### src/rtl/pool_stream.sv
// pool_stream: streaming PxP non-overlapping pooling (average or max) over a raster pixel stream.
// Latency: the pooled pixel is registered 1 clock after the accept of its window's last pixel.
// Backpressure: in_ready drops while a result is held by out_ready=0; no input is ever dropped.
// Ports: clk/rst (synchronous, active-high); start/mode frame control; in_valid/in_ready/in_pixel
//        input stream; out_valid/out_ready/out_pixel pooled stream; busy/frame_done frame status.
module pool_stream #(
  parameter int DW    = 16,
  parameter int P     = 2,
  parameter int IMG_W = 28,
  parameter int IMG_H = 28
) (
  input  logic                 clk,
  input  logic                 rst,
  input  logic                 start,
  input  logic                 mode,
  input  logic                 in_valid,
  output logic                 in_ready,
  input  logic signed [DW-1:0] in_pixel,
  output logic                 out_valid,
  input  logic                 out_ready,
  output logic signed [DW-1:0] out_pixel,
  output logic                 busy,
  output logic                 frame_done
);

  localparam int LP = $clog2(P);
  localparam int AW = DW + 2 * LP;                 // headroom for a P*P sum
  localparam int NW = IMG_W / P;                   // windows per row band
  localparam int CW = (IMG_W > 1) ? $clog2(IMG_W) : 1;
  localparam int RW = (IMG_H > 1) ? $clog2(IMG_H) : 1;
  localparam int JW = (NW > 1) ? $clog2(NW) : 1;

  localparam logic [CW-1:0] COL_LAST = CW'(IMG_W - 1);
  localparam logic [RW-1:0] ROW_LAST = RW'(IMG_H - 1);

  localparam logic [1:0] S_IDLE  = 2'd0;
  localparam logic [1:0] S_RUN   = 2'd1;
  localparam logic [1:0] S_DRAIN = 2'd2;
  localparam logic [1:0] S_DONE  = 2'd3;

  // Elaboration-time parameter checks
  if (P < 2 || (P & (P - 1)) != 0) begin : g_chk_p
    $error("pool_stream: P must be a power of 2 and at least 2");
  end
  if (IMG_W < P || (IMG_W % P) != 0) begin : g_chk_w
    $error("pool_stream: IMG_W must be a non-zero multiple of P");
  end
  if (IMG_H < P || (IMG_H % P) != 0) begin : g_chk_h
    $error("pool_stream: IMG_H must be a non-zero multiple of P");
  end

  logic [1:0]          state;
  logic [RW-1:0]       row;
  logic [CW-1:0]       col;
  logic                mode_q;
  logic signed [AW-1:0] acc [NW];

  logic                accept;
  logic [JW-1:0]       j;
  logic [LP-1:0]       ri;
  logic [LP-1:0]       ci;
  logic                win_start;
  logic                win_close;
  logic                last_pix;
  logic signed [AW-1:0] x_ext;
  logic signed [AW-1:0] acc_cur;
  logic signed [AW-1:0] combined;
  logic signed [AW-1:0] avg_shift;
  logic signed [DW-1:0] pooled;

  // A new pixel may enter only when the output slot is free or is being emptied this cycle.
  assign in_ready   = (state == S_RUN) && (!out_valid || out_ready);
  assign accept     = in_valid && in_ready;
  assign busy       = (state == S_RUN) || (state == S_DRAIN);
  assign frame_done = (state == S_DONE);

  assign j         = JW'(col >> LP);
  assign ri        = row[LP-1:0];
  assign ci        = col[LP-1:0];
  assign win_start = (ri == '0) && (ci == '0);
  assign win_close = (&ri) && (&ci);               // P-1 is all ones since P is a power of 2
  assign last_pix  = (row == ROW_LAST) && (col == COL_LAST);
  assign x_ext     = {{(AW-DW){in_pixel[DW-1]}}, in_pixel};
  assign acc_cur   = acc[j];

  // Fold the current pixel into its window's partial result; the same value both updates the
  // accumulator and, on a window close, feeds the output register.
  always_comb begin
    combined = x_ext;
    if (!win_start) begin
      if (mode_q) combined = (x_ext > acc_cur) ? x_ext : acc_cur;
      else        combined = acc_cur + x_ext;
    end
    avg_shift = combined >>> (2 * LP);             // floor division by P*P
    pooled    = mode_q ? DW'(combined) : DW'(avg_shift);
  end

  always_ff @(posedge clk) begin
    if (rst) begin
      state     <= S_IDLE;
      row       <= '0;
      col       <= '0;
      mode_q    <= 1'b0;
      out_valid <= 1'b0;
      out_pixel <= '0;
    end else begin
      case (state)
        S_IDLE: begin
          if (start) begin
            state  <= S_RUN;
            mode_q <= mode;
            row    <= '0;
            col    <= '0;
          end
        end
        S_RUN:   if (accept && last_pix) state <= S_DRAIN;
        S_DRAIN: if (out_valid && out_ready) state <= S_DONE;
        S_DONE:  state <= S_IDLE;
        default: state <= S_IDLE;
      endcase

      if (accept) begin
        if (col == COL_LAST) begin
          col <= '0;
          row <= (row == ROW_LAST) ? '0 : row + 1'b1;
        end else begin
          col <= col + 1'b1;
        end
      end

      // A load takes priority over the clear so back-to-back results stream without a bubble.
      if (accept && win_close) begin
        out_pixel <= pooled;
        out_valid <= 1'b1;
      end else if (out_valid && out_ready) begin
        out_valid <= 1'b0;
      end
    end
  end

  // Partial results are always overwritten at a window start, so they carry no reset.
  always_ff @(posedge clk) begin
    if (accept) acc[j] <= combined;
  end

endmodule

### config.mk
export PLATFORM = ihp-sg13g2
export DESIGN_NAME = pool_stream
export DESIGN_NICKNAME = d
export VERILOG_FILES = /design/src/rtl/pool_stream.sv
export SDC_FILE = /design/constraint.sdc
export NUM_CORES = 1
export LEC_CHECK = 0
export ABC_CLOCK_PERIOD_IN_PS = 6800
export BUFFER_PORTS_ARGS = -buffer_cell sg13g2_buf_2
export CORE_UTILIZATION = 35
export DETAILED_ROUTE_END_ITERATION = 10
export HOLD_SLACK_MARGIN = 0.15
export PLACE_DENSITY_LB_ADDON = 0.2
export SYNTH_ARGS = -nofsm -noshare
export SYNTH_HDL_FRONTEND = slang
export SYNTH_SLANG_ARGS = --single-unit
### constraint.sdc
create_clock -name clk -period 6.8 [get_ports clk]
set_input_delay 1.36 -clock clk [delete_from_list [all_inputs] [get_ports clk]]
set_output_delay 1.36 -clock clk [all_outputs]
set_load 0.02 [all_outputs]
Word level (Yosys, flattened, before mapping):

Memories as Yosys holds them, arrays and structs flattened. A register that Yosys moved wholly into a read port is not among the register bits.
Index checks and enable logic that the tools add are counted.

* bits in read-only memories: 0
* bits in writable memories: 252
* output and inout port bits: 20
* register bits after elaboration: 30
* bits in latches: 0
* input port bits: 22
* logic and storage cells: 62
* memories kept: 1

* eq/ne operators: 8
* mux-type cells: 23
* divide/modulo/power cells: 0
* add/subtract/negate cells: 3
* order comparisons: 1
* shift-type cells: 0
* reduce and logical (&&, ||, !) cells: 18
* bitwise gates (word level): 2
* multipliers: 0

Memories
* acc: words 14, bits a word 18, rd ports 1, clocked after Yosys merged registers in 1, write ports 1, RTL line 56 `logic signed [AW-1:0] acc [NW];`

Operators with widths (count)
* $mux 18: 3
* $mux 5: 9
* $add 18x16->18: 1
* $gt 16x18->1: 1
* $mux 16: 1
* $add 5x1->5 const B: 2
* $eq 5x5->1 const B: 2
* $logic_and 1x1->1: 8
* $mux 4: 2
* $pmux 2 s4: 1
* $mux 2: 3
* $reduce_bool 2->1: 3
* $eq 2x2->1 const B: 2
* $mux 1: 4
* $ne 2x1->1 const B: 2
* $reduce_and 2->1: 2
* $reduce_and 3->1: 1
* $eq 2x1->1 const B: 1
* $logic_not 2->1: 1
* $logic_or 1x1->1: 2
* $ne 2x2->1 const B: 1
* $not 1->1: 2
* $logic_not 1->1: 1

Logic depth before layout (Yosys ltp):

Gate-level depths: netlist of the first run.

* word-level depth: 8
* mapped depth: 25

Worst setup path after synthesis of the first run:

No wires, ideal clock.

* path kind: input-to-reg
* start: in in_pixel[0]
* end: mem acc[10][15] (netlist name)
* stages on the path: 21
* arrival: 3.542 ns
* path buffers: 8
* slack: 3.134 ns
* cell sequence: buf_1 nor2b_1 a22oi_1 buf_2 a221oi_1 or4_1 buf_4 a21o_1 buf_4 a221oi_1 buf_4 a21oi_2 o21ai_1 o21ai_1 buf_4 xor2_1 mux2_1 o21ai_1 buf_8 buf_16 o21ai_1

* longest elaborated chain between the ends: 4

RTL lines
* start, declared: RTL line 18 `input logic signed [DW-1:0] in_pixel,`
* $gt 16x18->1: RTL line 91 `if (mode_q) combined = (x_ext > acc_cur) ? x_ext : acc_cur;`
* $mux 18: RTL line 91
* $mux 18 (*): RTL line 91
* $mux 18 (*): RTL line 90 `if (!win_start) begin`
* end, declared: RTL line 56

Mark *: on every way between the ends. The rest lies on a longest branch, timed or not.

==> summary.md, run 1 <==
| Metric | Value |
|---|---|
| Warnings from Yosys | 1 |
| Min-Delay Startpoint | acc[2][5]$_DFFE_PP_ |
| # DRC | 0 |
| # setup viols final | 0 |
| Setup crit end kind | register |
| Tap Count | 0 |
| First-pass iteration count of the detailed router | 5 |
| Worst Tran Pin Value | 728 ps |
| Vias in the first global route | 12346 |
| Post-Syn Area | 29200 µm² |
| ANT nets after route | 0 |
| FMAX | 220 MHz |
| Length of routed wiring on Metal2 | 31100 µm |
| Post-DP HPWL | 46100 µm |
| DIE AREA | 105000 µm² |
| CP Class | register to register |
| Antenna diode count | 0 |
| CORE AREA | 82900 µm² |
| Reg2Reg Setup Slack | 2250 ps |
| Final wirelength | 59300 µm |
| Initial core utilization | 0.352 |
| Post-cts sizing count | 0 |
| Synth top area cells | dfrbpq_1, o21ai_1, mux4_1, mux2_1, nand2_1 |
| Detailed Route Iter0 Violations | 573 |
| Layout cell share with drive strength beyond 1 | 0.0522 |
| Mapped Cells | 1663 |
| Largest net degree at the start of global routing | 9 |
| Port Buffers | 41 |
| Cell taking the most area after synthesis | dfrbpq_1 |
| Status | complete, no violations |
| Bufs and invs on worst path | 5 |
| Worst skew pair latency | 270 ps |
| Minimum clock period | 4550 ps |
| Crit share post-route | 0.669 |
| CTS sink count | 286 |
| Setup tns final | 0 ps |
| Post-synth top area share | 0.480 |
| Initial antenna violation count | 0 |
| DR WL Metal4 | 1070 µm |
| Die Ht | 324 µm |
| CTS buffer count | 45 |
| Maximum VDD drop | 6730 µV |
| H-tree Lvls | 3 |
| Critical path, cell by cell | buf_2 > buf_1 > buf_1 > buf_1 > mux2_1 > a22oi_1 > a221oi_1 > or4_1 > a21o_1 > a221oi_1 > a21oi_2 > o21ai_1 > o21ai_1 > xor2_1 > mux2_1 > o21ai_1 > buf_1 > o21ai_1 |
| CTS tree | done |
| Post-CTS Setup Inserts | 0 |
| Max Root-Sink Buffers | 3 |
| CP delay by family, top | compound AO/OA/AOI/OAI gates |
| Netlist cell types | 38 |
| Via count | 12243 |
| First-pass GRT wire length | 89300 µm |
| CTS clk-pin slew, worst paths | 20 ps |
| Crit-path max FO | 8 |
| Layout Cells excl Fill | 1992 |
| Data arrival, critical path | 4690 ps |
| Pwr Density | 135 nW/µm² |
| Max Cap Violations | 0 |
| Static Leak | 3290 nW |
| Syn-to-layout area delta | 12.5% |
| Max_slew headroom | 0.710 |
| Post-synthesis sequential area ratio | 0.480 |
| Row Count | 76 |
| Hold WC Path Type | register to register |
| Layout Nets | 2011 |
| Final Skew | 8.48 ps |
| Avg Cell Area, Syn | 17.6 µm² |
| RSZ-0062 raised after global routing | false |
| R2R cell count | 18 |
| Setup crit start kind | register |
| CP endpoint | acc[6][15]$_DFFE_PP_ |
| Top Ports | 42 |
| Hold buffer count at CTS | 0 |
| Max-fanout violation count | 0 |
| Overall routing resource usage | 0.0736 |
| Fin. Hold Viols | 0 |
| Crit path depth | 18 |
| Vias per cell | 6.15 |
| Crit-path max cell delay | 480 ps |
| Grt total ovfl | 0 |
| Top cells by count, synth | o21ai_1, dfrbpq_1, nand2_1 |
| Die W | 324 µm |
| Worst reg2reg path endpoint | acc[6][15]$_DFFE_PP_ |
| Worst EP required | 6940 ps |
| Seq cells post-synth | 286 |
| WL/cell | 29.8 µm |
| CP max stage cell | a221oi_1 |
| Most numerous cell in the Yosys netlist | o21ai_1 |
| Wire length on Metal3 | 27200 µm |
| Pins Over Slew Limit | 0 |
| CTS root buf | buf_16 |
| Placer Congestion | 0.457 |
| Ys flop type | dfrbpq_1 |
| Placed Instances | 1942 |
## layout make-up
cell class | count | area (µm²)
Timing Repair Buffer | 199 | 1520
Sequential cell | 286 | 14000
Multi-Input combinational cell | 1139 | 12800
Tie cell | 286 | 2080
Clock inverter | 1 | 7.26
Clock buffer | 49 | 2220
Inverter | 32 | 176
Fill cell | 5102 | 50000
## registers in the layout (all words and copies together) (netlist names), named ones only
name / count
acc: 252
col: 5
mode_q: 1
out_pixel: 16
out_valid: 1
row: 5
state: 2
## cells by family after synthesis
group                  count (synthesis)  share of synthesized area
AO/OA/AOI/OAI                        418                      0.137
XOR/XNOR                              18                    0.00895
buffers and inverters                237                     0.0802
flip-flops                           286                      0.480
multiplexers                         172                      0.145
other                                  1                   0.000249
AND/OR/NAND/NOR                      531                      0.149
## power breakdown
group | internal (W) | switching, W
Combinational | 0.000178 | 0.000328
Clock | 0.00105 | 0.000533
Sequential | 0.00233 | 0.0000139
Total | 0.00356 | 0.000875
## through the flow
| step | worst slack [ps] | cell area [µm²] | utilization | total power (W) | hold WS, ps |
|---|---|---|---|---|---|
| 6_report | 2250 | 32800 | 0.396 | 0.00443 | 280 |
| 2_1_floorplan | 3130 | 31300 | - | 0.00279 | 262 |
| 5_1_grt | 1830 | 32800 | 0.396 | 0.00457 | 295 |
| 4_1_cts | 2240 | 32800 | 0.396 | 0.00445 | 283 |
| 3_5_place_dp | 2220 | 30600 | 0.369 | 0.00286 | 275 |
| 3_3_place_gp | 2350 | 30600 | 0.369 | 0.00286 | 271 |
## worst reg2reg max path: stages, from the launching register on
cell and delay (ps):
dfrbpq_1 290, buf_2 220, buf_1 180, buf_1 250, buf_1 240, mux2_1 260
a22oi_1 250, a221oi_1 140, or4_1 250, a21o_1 160, a221oi_1 480, a21oi_2 200
o21ai_1 200, o21ai_1 170, xor2_1 180, mux2_1 200, o21ai_1 370, buf_1 270
o21ai_1 110
## routing by layer
| metal | vias to the layer above | GRT usage | share of wire |
|---|---|---|---|
| Metal1 | 6394 | - | - |
| Metal2 | 5687 | 0.175 | 0.52 |
| Metal3 | 162 | 0.123 | 0.46 |
| Metal4 | 0 | 0.000203 | 0.018 |
| Metal5 | - | 0 | 0 |
## layout by cell type (no fill, tap or decap), drive strengths merged, types with 19 or more instances in the layout
master | netlist | final
o21ai | 290 | 290
nand3 | 28 | 28
buf | 205 | 248
mux2 | 117 | 117
a21o | 23 | 23
tiehi | 1 | 286
dfrbpq | 286 | 286
inv | 32 | 33
and2 | 39 | 39
a22oi | 19 | 19
nor2 | 78 | 78
a21oi | 74 | 74
nor3 | 27 | 27
mux4 | 55 | 55
nand2 | 269 | 269
## worst min-delay path by stage
stage	cells past startpoint	endpoint	slack [ps]
2_1_floorplan	2	acc[4][15]$_DFFE_PP_	260
3_3_place_gp	2	acc[7][17]$_DFFE_PP_	270
3_5_place_dp	2	acc[13][11]$_DFFE_PP_	280
4_1_cts	2	acc[0][12]$_DFFE_PP_	280
5_1_grt	2	acc[3][6]$_DFFE_PP_	290
6_report	2	acc[2][5]$_DFFE_PP_	280
No activity file was read; power rests on OpenSTA's default activity.
==> run 2: changes to the inputs <==
Settings changed: ABC_CLOCK_PERIOD_IN_PS 6800 to 3950.
Clock period 6.8 ns to 3.95 ns, I/O delays scaled along.
==> run 2 against run 1 <==
Compared with the run above:
- register-to-register slack lost 1900 ps
- clock skew fell by 0.68 ps
- critical path type unchanged
- non-clock buffer count rose by 28
- sequential power rose by 72%
- sequential cell count is the same
==> summary.md, run 2 (same netlist as run 1, synthesis figures left out) <==
| Metric | Value |
|---|---|
| # DRC | 0 |
| Die Ht | 324 µm |
| Placer Congestion | 0.456 |
| # setup viols final | 0 |
| Final Skew | 7.80 ps |
| Setup crit end kind | register |
| Tap Count | 0 |
| Most used cell along the critical path | buf_1 |
| Worst EP required | 4080 ps |
| Hold WC Path Type | register to register |
| Max-fanout violation count | 0 |
| Commonest cells after routing, fill and taps aside | o21ai_1, dfrbpq_1, tiehi |
| First-pass GRT wire length | 90500 µm |
| CTS tree | done |
| FMAX | 277 MHz |
| Crit-path max cell delay | 300 ps |
| Crit-path max FO | 8 |
| DIE AREA | 105000 µm² |
| Layout Nets | 2039 |
| Fin. Hold Viols | 0 |
| CP max stage cell | mux4_1 |
| WL/cell | 29.4 µm |
| DR WL Metal4 | 1270 µm |
| Hold buffer count at CTS | 0 |
| Post-DP HPWL | 46400 µm |
| Largest net degree at the start of global routing | 9 |
| Final wirelength | 59400 µm |
| Layout Cells excl Fill | 2020 |
| Length of routed wiring on Metal2 | 31700 µm |
| Die W | 324 µm |
| Wire length on Metal3 | 26400 µm |
| RSZ-0062 raised after global routing | false |
| Static Leak | 3280 nW |
| Grt total ovfl | 0 |
| ANT nets after route | 0 |
| Setup tns final | 0 ps |
| Pins Over Slew Limit | 0 |
| Detailed Route Iter0 Violations | 537 |
| Combinational share of power | 0.116 |
| Worst Tran Pin Value | 715 ps |
| Net Sw Frac | 0.196 |
| Internal power | 0.00614 W |
| First-pass iteration count of the detailed router | 4 |
| Minimum clock period | 3610 ps |
| Max Cap Violations | 0 |
| Layout cell share with drive strength beyond 1 | 0.0629 |
| Crit share post-route | 0.915 |
| CORE AREA | 82900 µm² |
| Reg2Reg Setup Slack | 340 ps |
| Commonest non-fill, non-tap cell in the layout | o21ai_1 |
| Port Buffers | 41 |
| Clock share of power | 0.356 |
| Setup crit start kind | register |
| Row Count | 76 |
| Worst reg2reg path endpoint | acc[0][17]$_DFFE_PP_ |
| Top Ports | 42 |
| CTS buffer count | 45 |
| Antenna diode count | 0 |
| Worst skew pair latency | 270 ps |
| Placed Instances | 1968 |
| Data arrival, critical path | 3750 ps |
| Max reg flops | 252 |
| CP Class | register to register |
| Maximum VDD drop | 3320 µV |
| Max_slew headroom | 0.715 |
| Bufs and invs on worst path | 4 |
| CTS root buf | buf_16 |
| CP delay by family, top | compound AO/OA/AOI/OAI gates |
| Initial antenna violation count | 0 |
| Min-Delay Startpoint | acc[13][4]$_DFFE_PP_ |
| Pwr Density | 230 nW/µm² |
| Hold Crit Endpoint | acc[13][4]$_DFFE_PP_ |
| Initial core utilization | 0.352 |
| Largest registers | acc: 252 flops, out_pixel: 16 flops |
| Biggest register | acc |
| CTS sink count | 286 |
| WHS Path Cells | 2 |
| Overall routing resource usage | 0.0744 |
| Status | complete, no violations |
| Crit path depth | 18 |
| Max Root-Sink Buffers | 3 |
| R2R cell count | 18 |
| Vias in the first global route | 12662 |
| Via count | 12361 |
| Part of the power in registers | 0.528 |
| Syn-to-layout area delta | 13.6% |
| Vias per cell | 6.12 |
| H-tree Lvls | 3 |
| Post-layout util | 0.400 |
| CTS clk-pin slew, worst paths | 20 ps |
| Critical path, cell by cell | buf_2 > mux4_1 > a22oi_1 > a21o_1 > a221oi_1 > or4_1 > a21o_1 > a221oi_1 > buf_1 > a21oi_2 > o21ai_1 > o21ai_1 > buf_1 > nor4_1 > nor4_2 > a21oi_2 > buf_1 > a21oi_1 |
| NetSw | 0.00149 W |
run 2: per-layer routing:
metal   track usage  share of wire  up-vias
Metal3        0.121           0.45      163
Metal1            -              -     6446
Metal4      0.00150          0.021        4
Metal2        0.180           0.53     5748
Metal5            0        0.00012        -
run 2: how the worst max path moves through the flow:
stage,start,to,slack (ps)
2_1_floorplan,in_pixel[0],acc[10][15]$_DFFE_PP_,850
3_3_place_gp,register,acc[1][1]$_DFFE_PP_,290
3_5_place_dp,register,acc[3][1]$_DFFE_PP_,240
4_1_cts,register,acc[3][1]$_DFFE_PP_,220
5_1_grt,register,acc[1][14]$_DFFE_PP_,10
6_report,register,acc[0][17]$_DFFE_PP_,340
run 2: worst min-delay path, cell delays in order, from the launching register on:
cell and delay [ps]:
dfrbpq_1 170, nand2_1 40, o21ai_1 40
run 2: power by group through the flow:
| stage | registers, W | clock network, W | logic [W] |
|---|---|---|---|
| floorplan | 0.00405 | 0 | 0.000742 |
| global placement | 0.00406 | 0 | 0.000876 |
| detailed placement | 0.00406 | 0 | 0.000880 |
| CTS | 0.00403 | 0.00275 | 0.000885 |
| global route | 0.00404 | 0.00285 | 0.000992 |
| finish | 0.00403 | 0.00272 | 0.000886 |
run 2: layout make-up:
cell class	instances	area, µm²
clock buffers	49	2220
clock inverters	1	7.26
fillers	5080	49700
inverters	32	176
multi-input cells	1139	12800
flip-flops and latches	286	14000
tie cells	286	2080
repair buffers	227	1850
run 2: metrics by stage:
stage          hold WS, ps  instance area, µm²  total power (W)  worst slack (ps)
2_1_floorplan          262               31300          0.00480               854
3_3_place_gp           270               30900          0.00494               295
3_5_place_dp           275               30900          0.00494               243
4_1_cts                282               33200          0.00767               222
5_1_grt                292               33200          0.00788              13.2
6_report               280               33200          0.00764               338
run 2: repair_timing:
item | 4_1_cts | 5_1_grt
setup endpoints to repair | 0 | 48
setup buffers | 0 | 2
endpoints found under the hold margin | 0 | 0
resized for setup | 0 | 2
==> run 3: changes to the inputs <==
Settings changed: RECOVER_POWER set to 100.
==> run 3 against run 2 <==
Compared with the run above:
- global-route usage stayed put
- core utilization fell by 0.096 points
- register-to-register slack got worse by 20 ps
- setup slack got worse by 18 ps
- final area shrank 0.24%
- combinational power fell by 0.9%
- clock-buffer cell count unchanged
- clock power barely moved
- critical path depth unchanged
- sequential share of layout area increased by 0.10 points
- critical endpoint is now acc[2][17]$_DFFE_PP_
==> summary.md, run 3 (same netlist as run 1, synthesis figures left out) <==
| Metric | Value |
|---|---|
| Fin worst setup slack | 320 ps |
| Detailed Route Iter0 Violations | 550 |
| Minimum clock period | 3630 ps |
| DR WL Metal4 | 1200 µm |
| Hold WC Path Type | register to register |
| Post-DP HPWL | 46400 µm |
| Status | complete, no violations |
| Worst EP required | 4080 ps |
| CTS clk-pin slew, worst paths | 20 ps |
| Setup crit start kind | register |
| CORE AREA | 82900 µm² |
| Length of routed wiring on Metal2 | 31700 µm |
| Pins Over Slew Limit | 0 |
| Largest registers | acc: 252 flops, out_pixel: 16 flops |
| Worst skew pair latency | 270 ps |
| Maximum VDD drop | 3330 µV |
| Overall routing resource usage | 0.0744 |
| # DRC | 0 |
| Top Ports | 42 |
| Syn-to-layout area delta | 13.4% |
| Setup tns final | 0 ps |
| Placed Area | 30900 µm² |
| Final Skew | 7.58 ps |
| CTS sink count | 286 |
| Max-fanout violation count | 0 |
| RSZ-0062 raised after global routing | false |
| Tap Count | 0 |
| Crit share post-route | 0.919 |
| H-tree Lvls | 3 |
| Die Ht | 324 µm |
| Setup crit end kind | register |
| Max Cap Violations | 0 |
| Fill count | 5098 |
| WL/cell | 29.5 µm |
| Multi-input gate area | 12800 µm² |
| Biggest register | acc |
| Initial core utilization | 0.352 |
| Wire length on Metal3 | 26500 µm |
| Max reg flops | 252 |
| Commonest cells after routing, fill and taps aside | o21ai_1, dfrbpq_1, tiehi |
| Crit-path max FO | 8 |
| CTS buffer count | 45 |
| # setup viols final | 0 |
| First-pass iteration count of the detailed router | 5 |
| Grt total ovfl | 0 |
| Via count | 12410 |
| Placer Congestion | 0.456 |
| Largest net degree at the start of global routing | 9 |
| Max_slew headroom | 0.709 |
| Pwr Density | 231 nW/µm² |
| Static Leak | 3270 nW |
| FMAX | 275 MHz |
| Row Count | 76 |
| CP Class | register to register |
| ANT nets after route | 0 |
| Total power | 0.00763 W |
| Reg area | 14000 µm² |
| Layout Nets | 2039 |
| Worst Tran Pin Value | 729 ps |
| Data arrival, critical path | 3760 ps |
| Die W | 324 µm |
| Design area | 33100 µm² |
| Fin. Hold Viols | 0 |
| Antenna diode count | 0 |
| CTS root buf | buf_16 |
| DIE AREA | 105000 µm² |
| CTS tree | done |
| Vias per cell | 6.14 |
| Final wirelength | 59500 µm |
| Max Root-Sink Buffers | 3 |
| Vias in the first global route | 12662 |
| First-pass GRT wire length | 90500 µm |
| Initial antenna violation count | 0 |
| Commonest non-fill, non-tap cell in the layout | o21ai_1 |
| Hold buffer count at CTS | 0 |
| Port Buffers | 41 |
| Post-Place Setup Slack | 243 ps |
| Layout cell share with drive strength beyond 1 | 0.0475 |
[run 3: cell types whose count changed in the layout (fill, tap and decap cells not counted)]
cell / delta
buf_1: +30
nor4_2: -1
nor4_1: +1
buf_2: -29
buf_8: -1
[run 3: area by class of cell]
type / instances / area share
sequential: 286 / 0.423
multi-input combinational: 1139 / 0.387
clock buffer: 49 / 0.0672
tie: 286 / 0.0627
timing repair buffer: 227 / 0.0538
inverter: 32 / 0.00532
clock inverter: 1 / 0.000219
[run 3: repair_timing]
| action | 4_1_cts | 5_1_grt |
|---|---|---|
| setup endpoints to repair | 0 | 48 |
| setup buffers | 0 | 2 |
| endpoints found under the hold margin | 0 | 0 |
| gates resized for setup | 0 | 2 |
[run 3: path summary, 6_finish.rpt]
path	from	to	slack, ps	depth (start not counted)
worst max-delay path	register	acc[2][17]$_DFFE_PP_	320	18
worst max register to register	register	acc[2][17]$_DFFE_PP_	320	18
worst min register to register	acc[13][4]$_DFFE_PP_	acc[13][4]$_DFFE_PP_	280	2
worst min-delay path	acc[13][4]$_DFFE_PP_	acc[13][4]$_DFFE_PP_	280	2
[run 3: power by group]
group / internal, W / switching [W]
Combinational: 0.000317 / 0.000560
Clock: 0.00180 / 0.000911
Sequential: 0.00401 / 0.0000224
Total: 0.00613 / 0.00149
[run 3: per-stage QoR]
step,utilization,hold WS [ps],cells
floorplan,-,262,1948
global placement,0.373,270,1968
global route,0.399,292,2020
finish,0.399,280,2020
detailed placement,0.373,275,1968
CTS,0.400,282,2018
[run 3: worst max-delay path, cell delays in order (launching register included)]
cell and delay [ps]:
dfrbpq_1 280, buf_2 230, mux4_1 300, a22oi_1 190
a21o_1 160, a221oi_1 70, or4_1 250, a21o_1 170
a221oi_1 150, buf_1 200, a21oi_2 120, o21ai_1 190
o21ai_1 140, buf_1 170, and2_1 110, nor4_1 270
a21oi_2 200, buf_1 180, o21ai_1 110
[run 3: layer usage]
layer | vias up | part of all wire | track usage
Metal1 | 6445 | - | -
Metal2 | 5791 | 0.53 | 0.180
Metal3 | 168 | 0.45 | 0.121
Metal4 | 6 | 0.020 | 0.00150
Metal5 | - | 0.00027 | 0
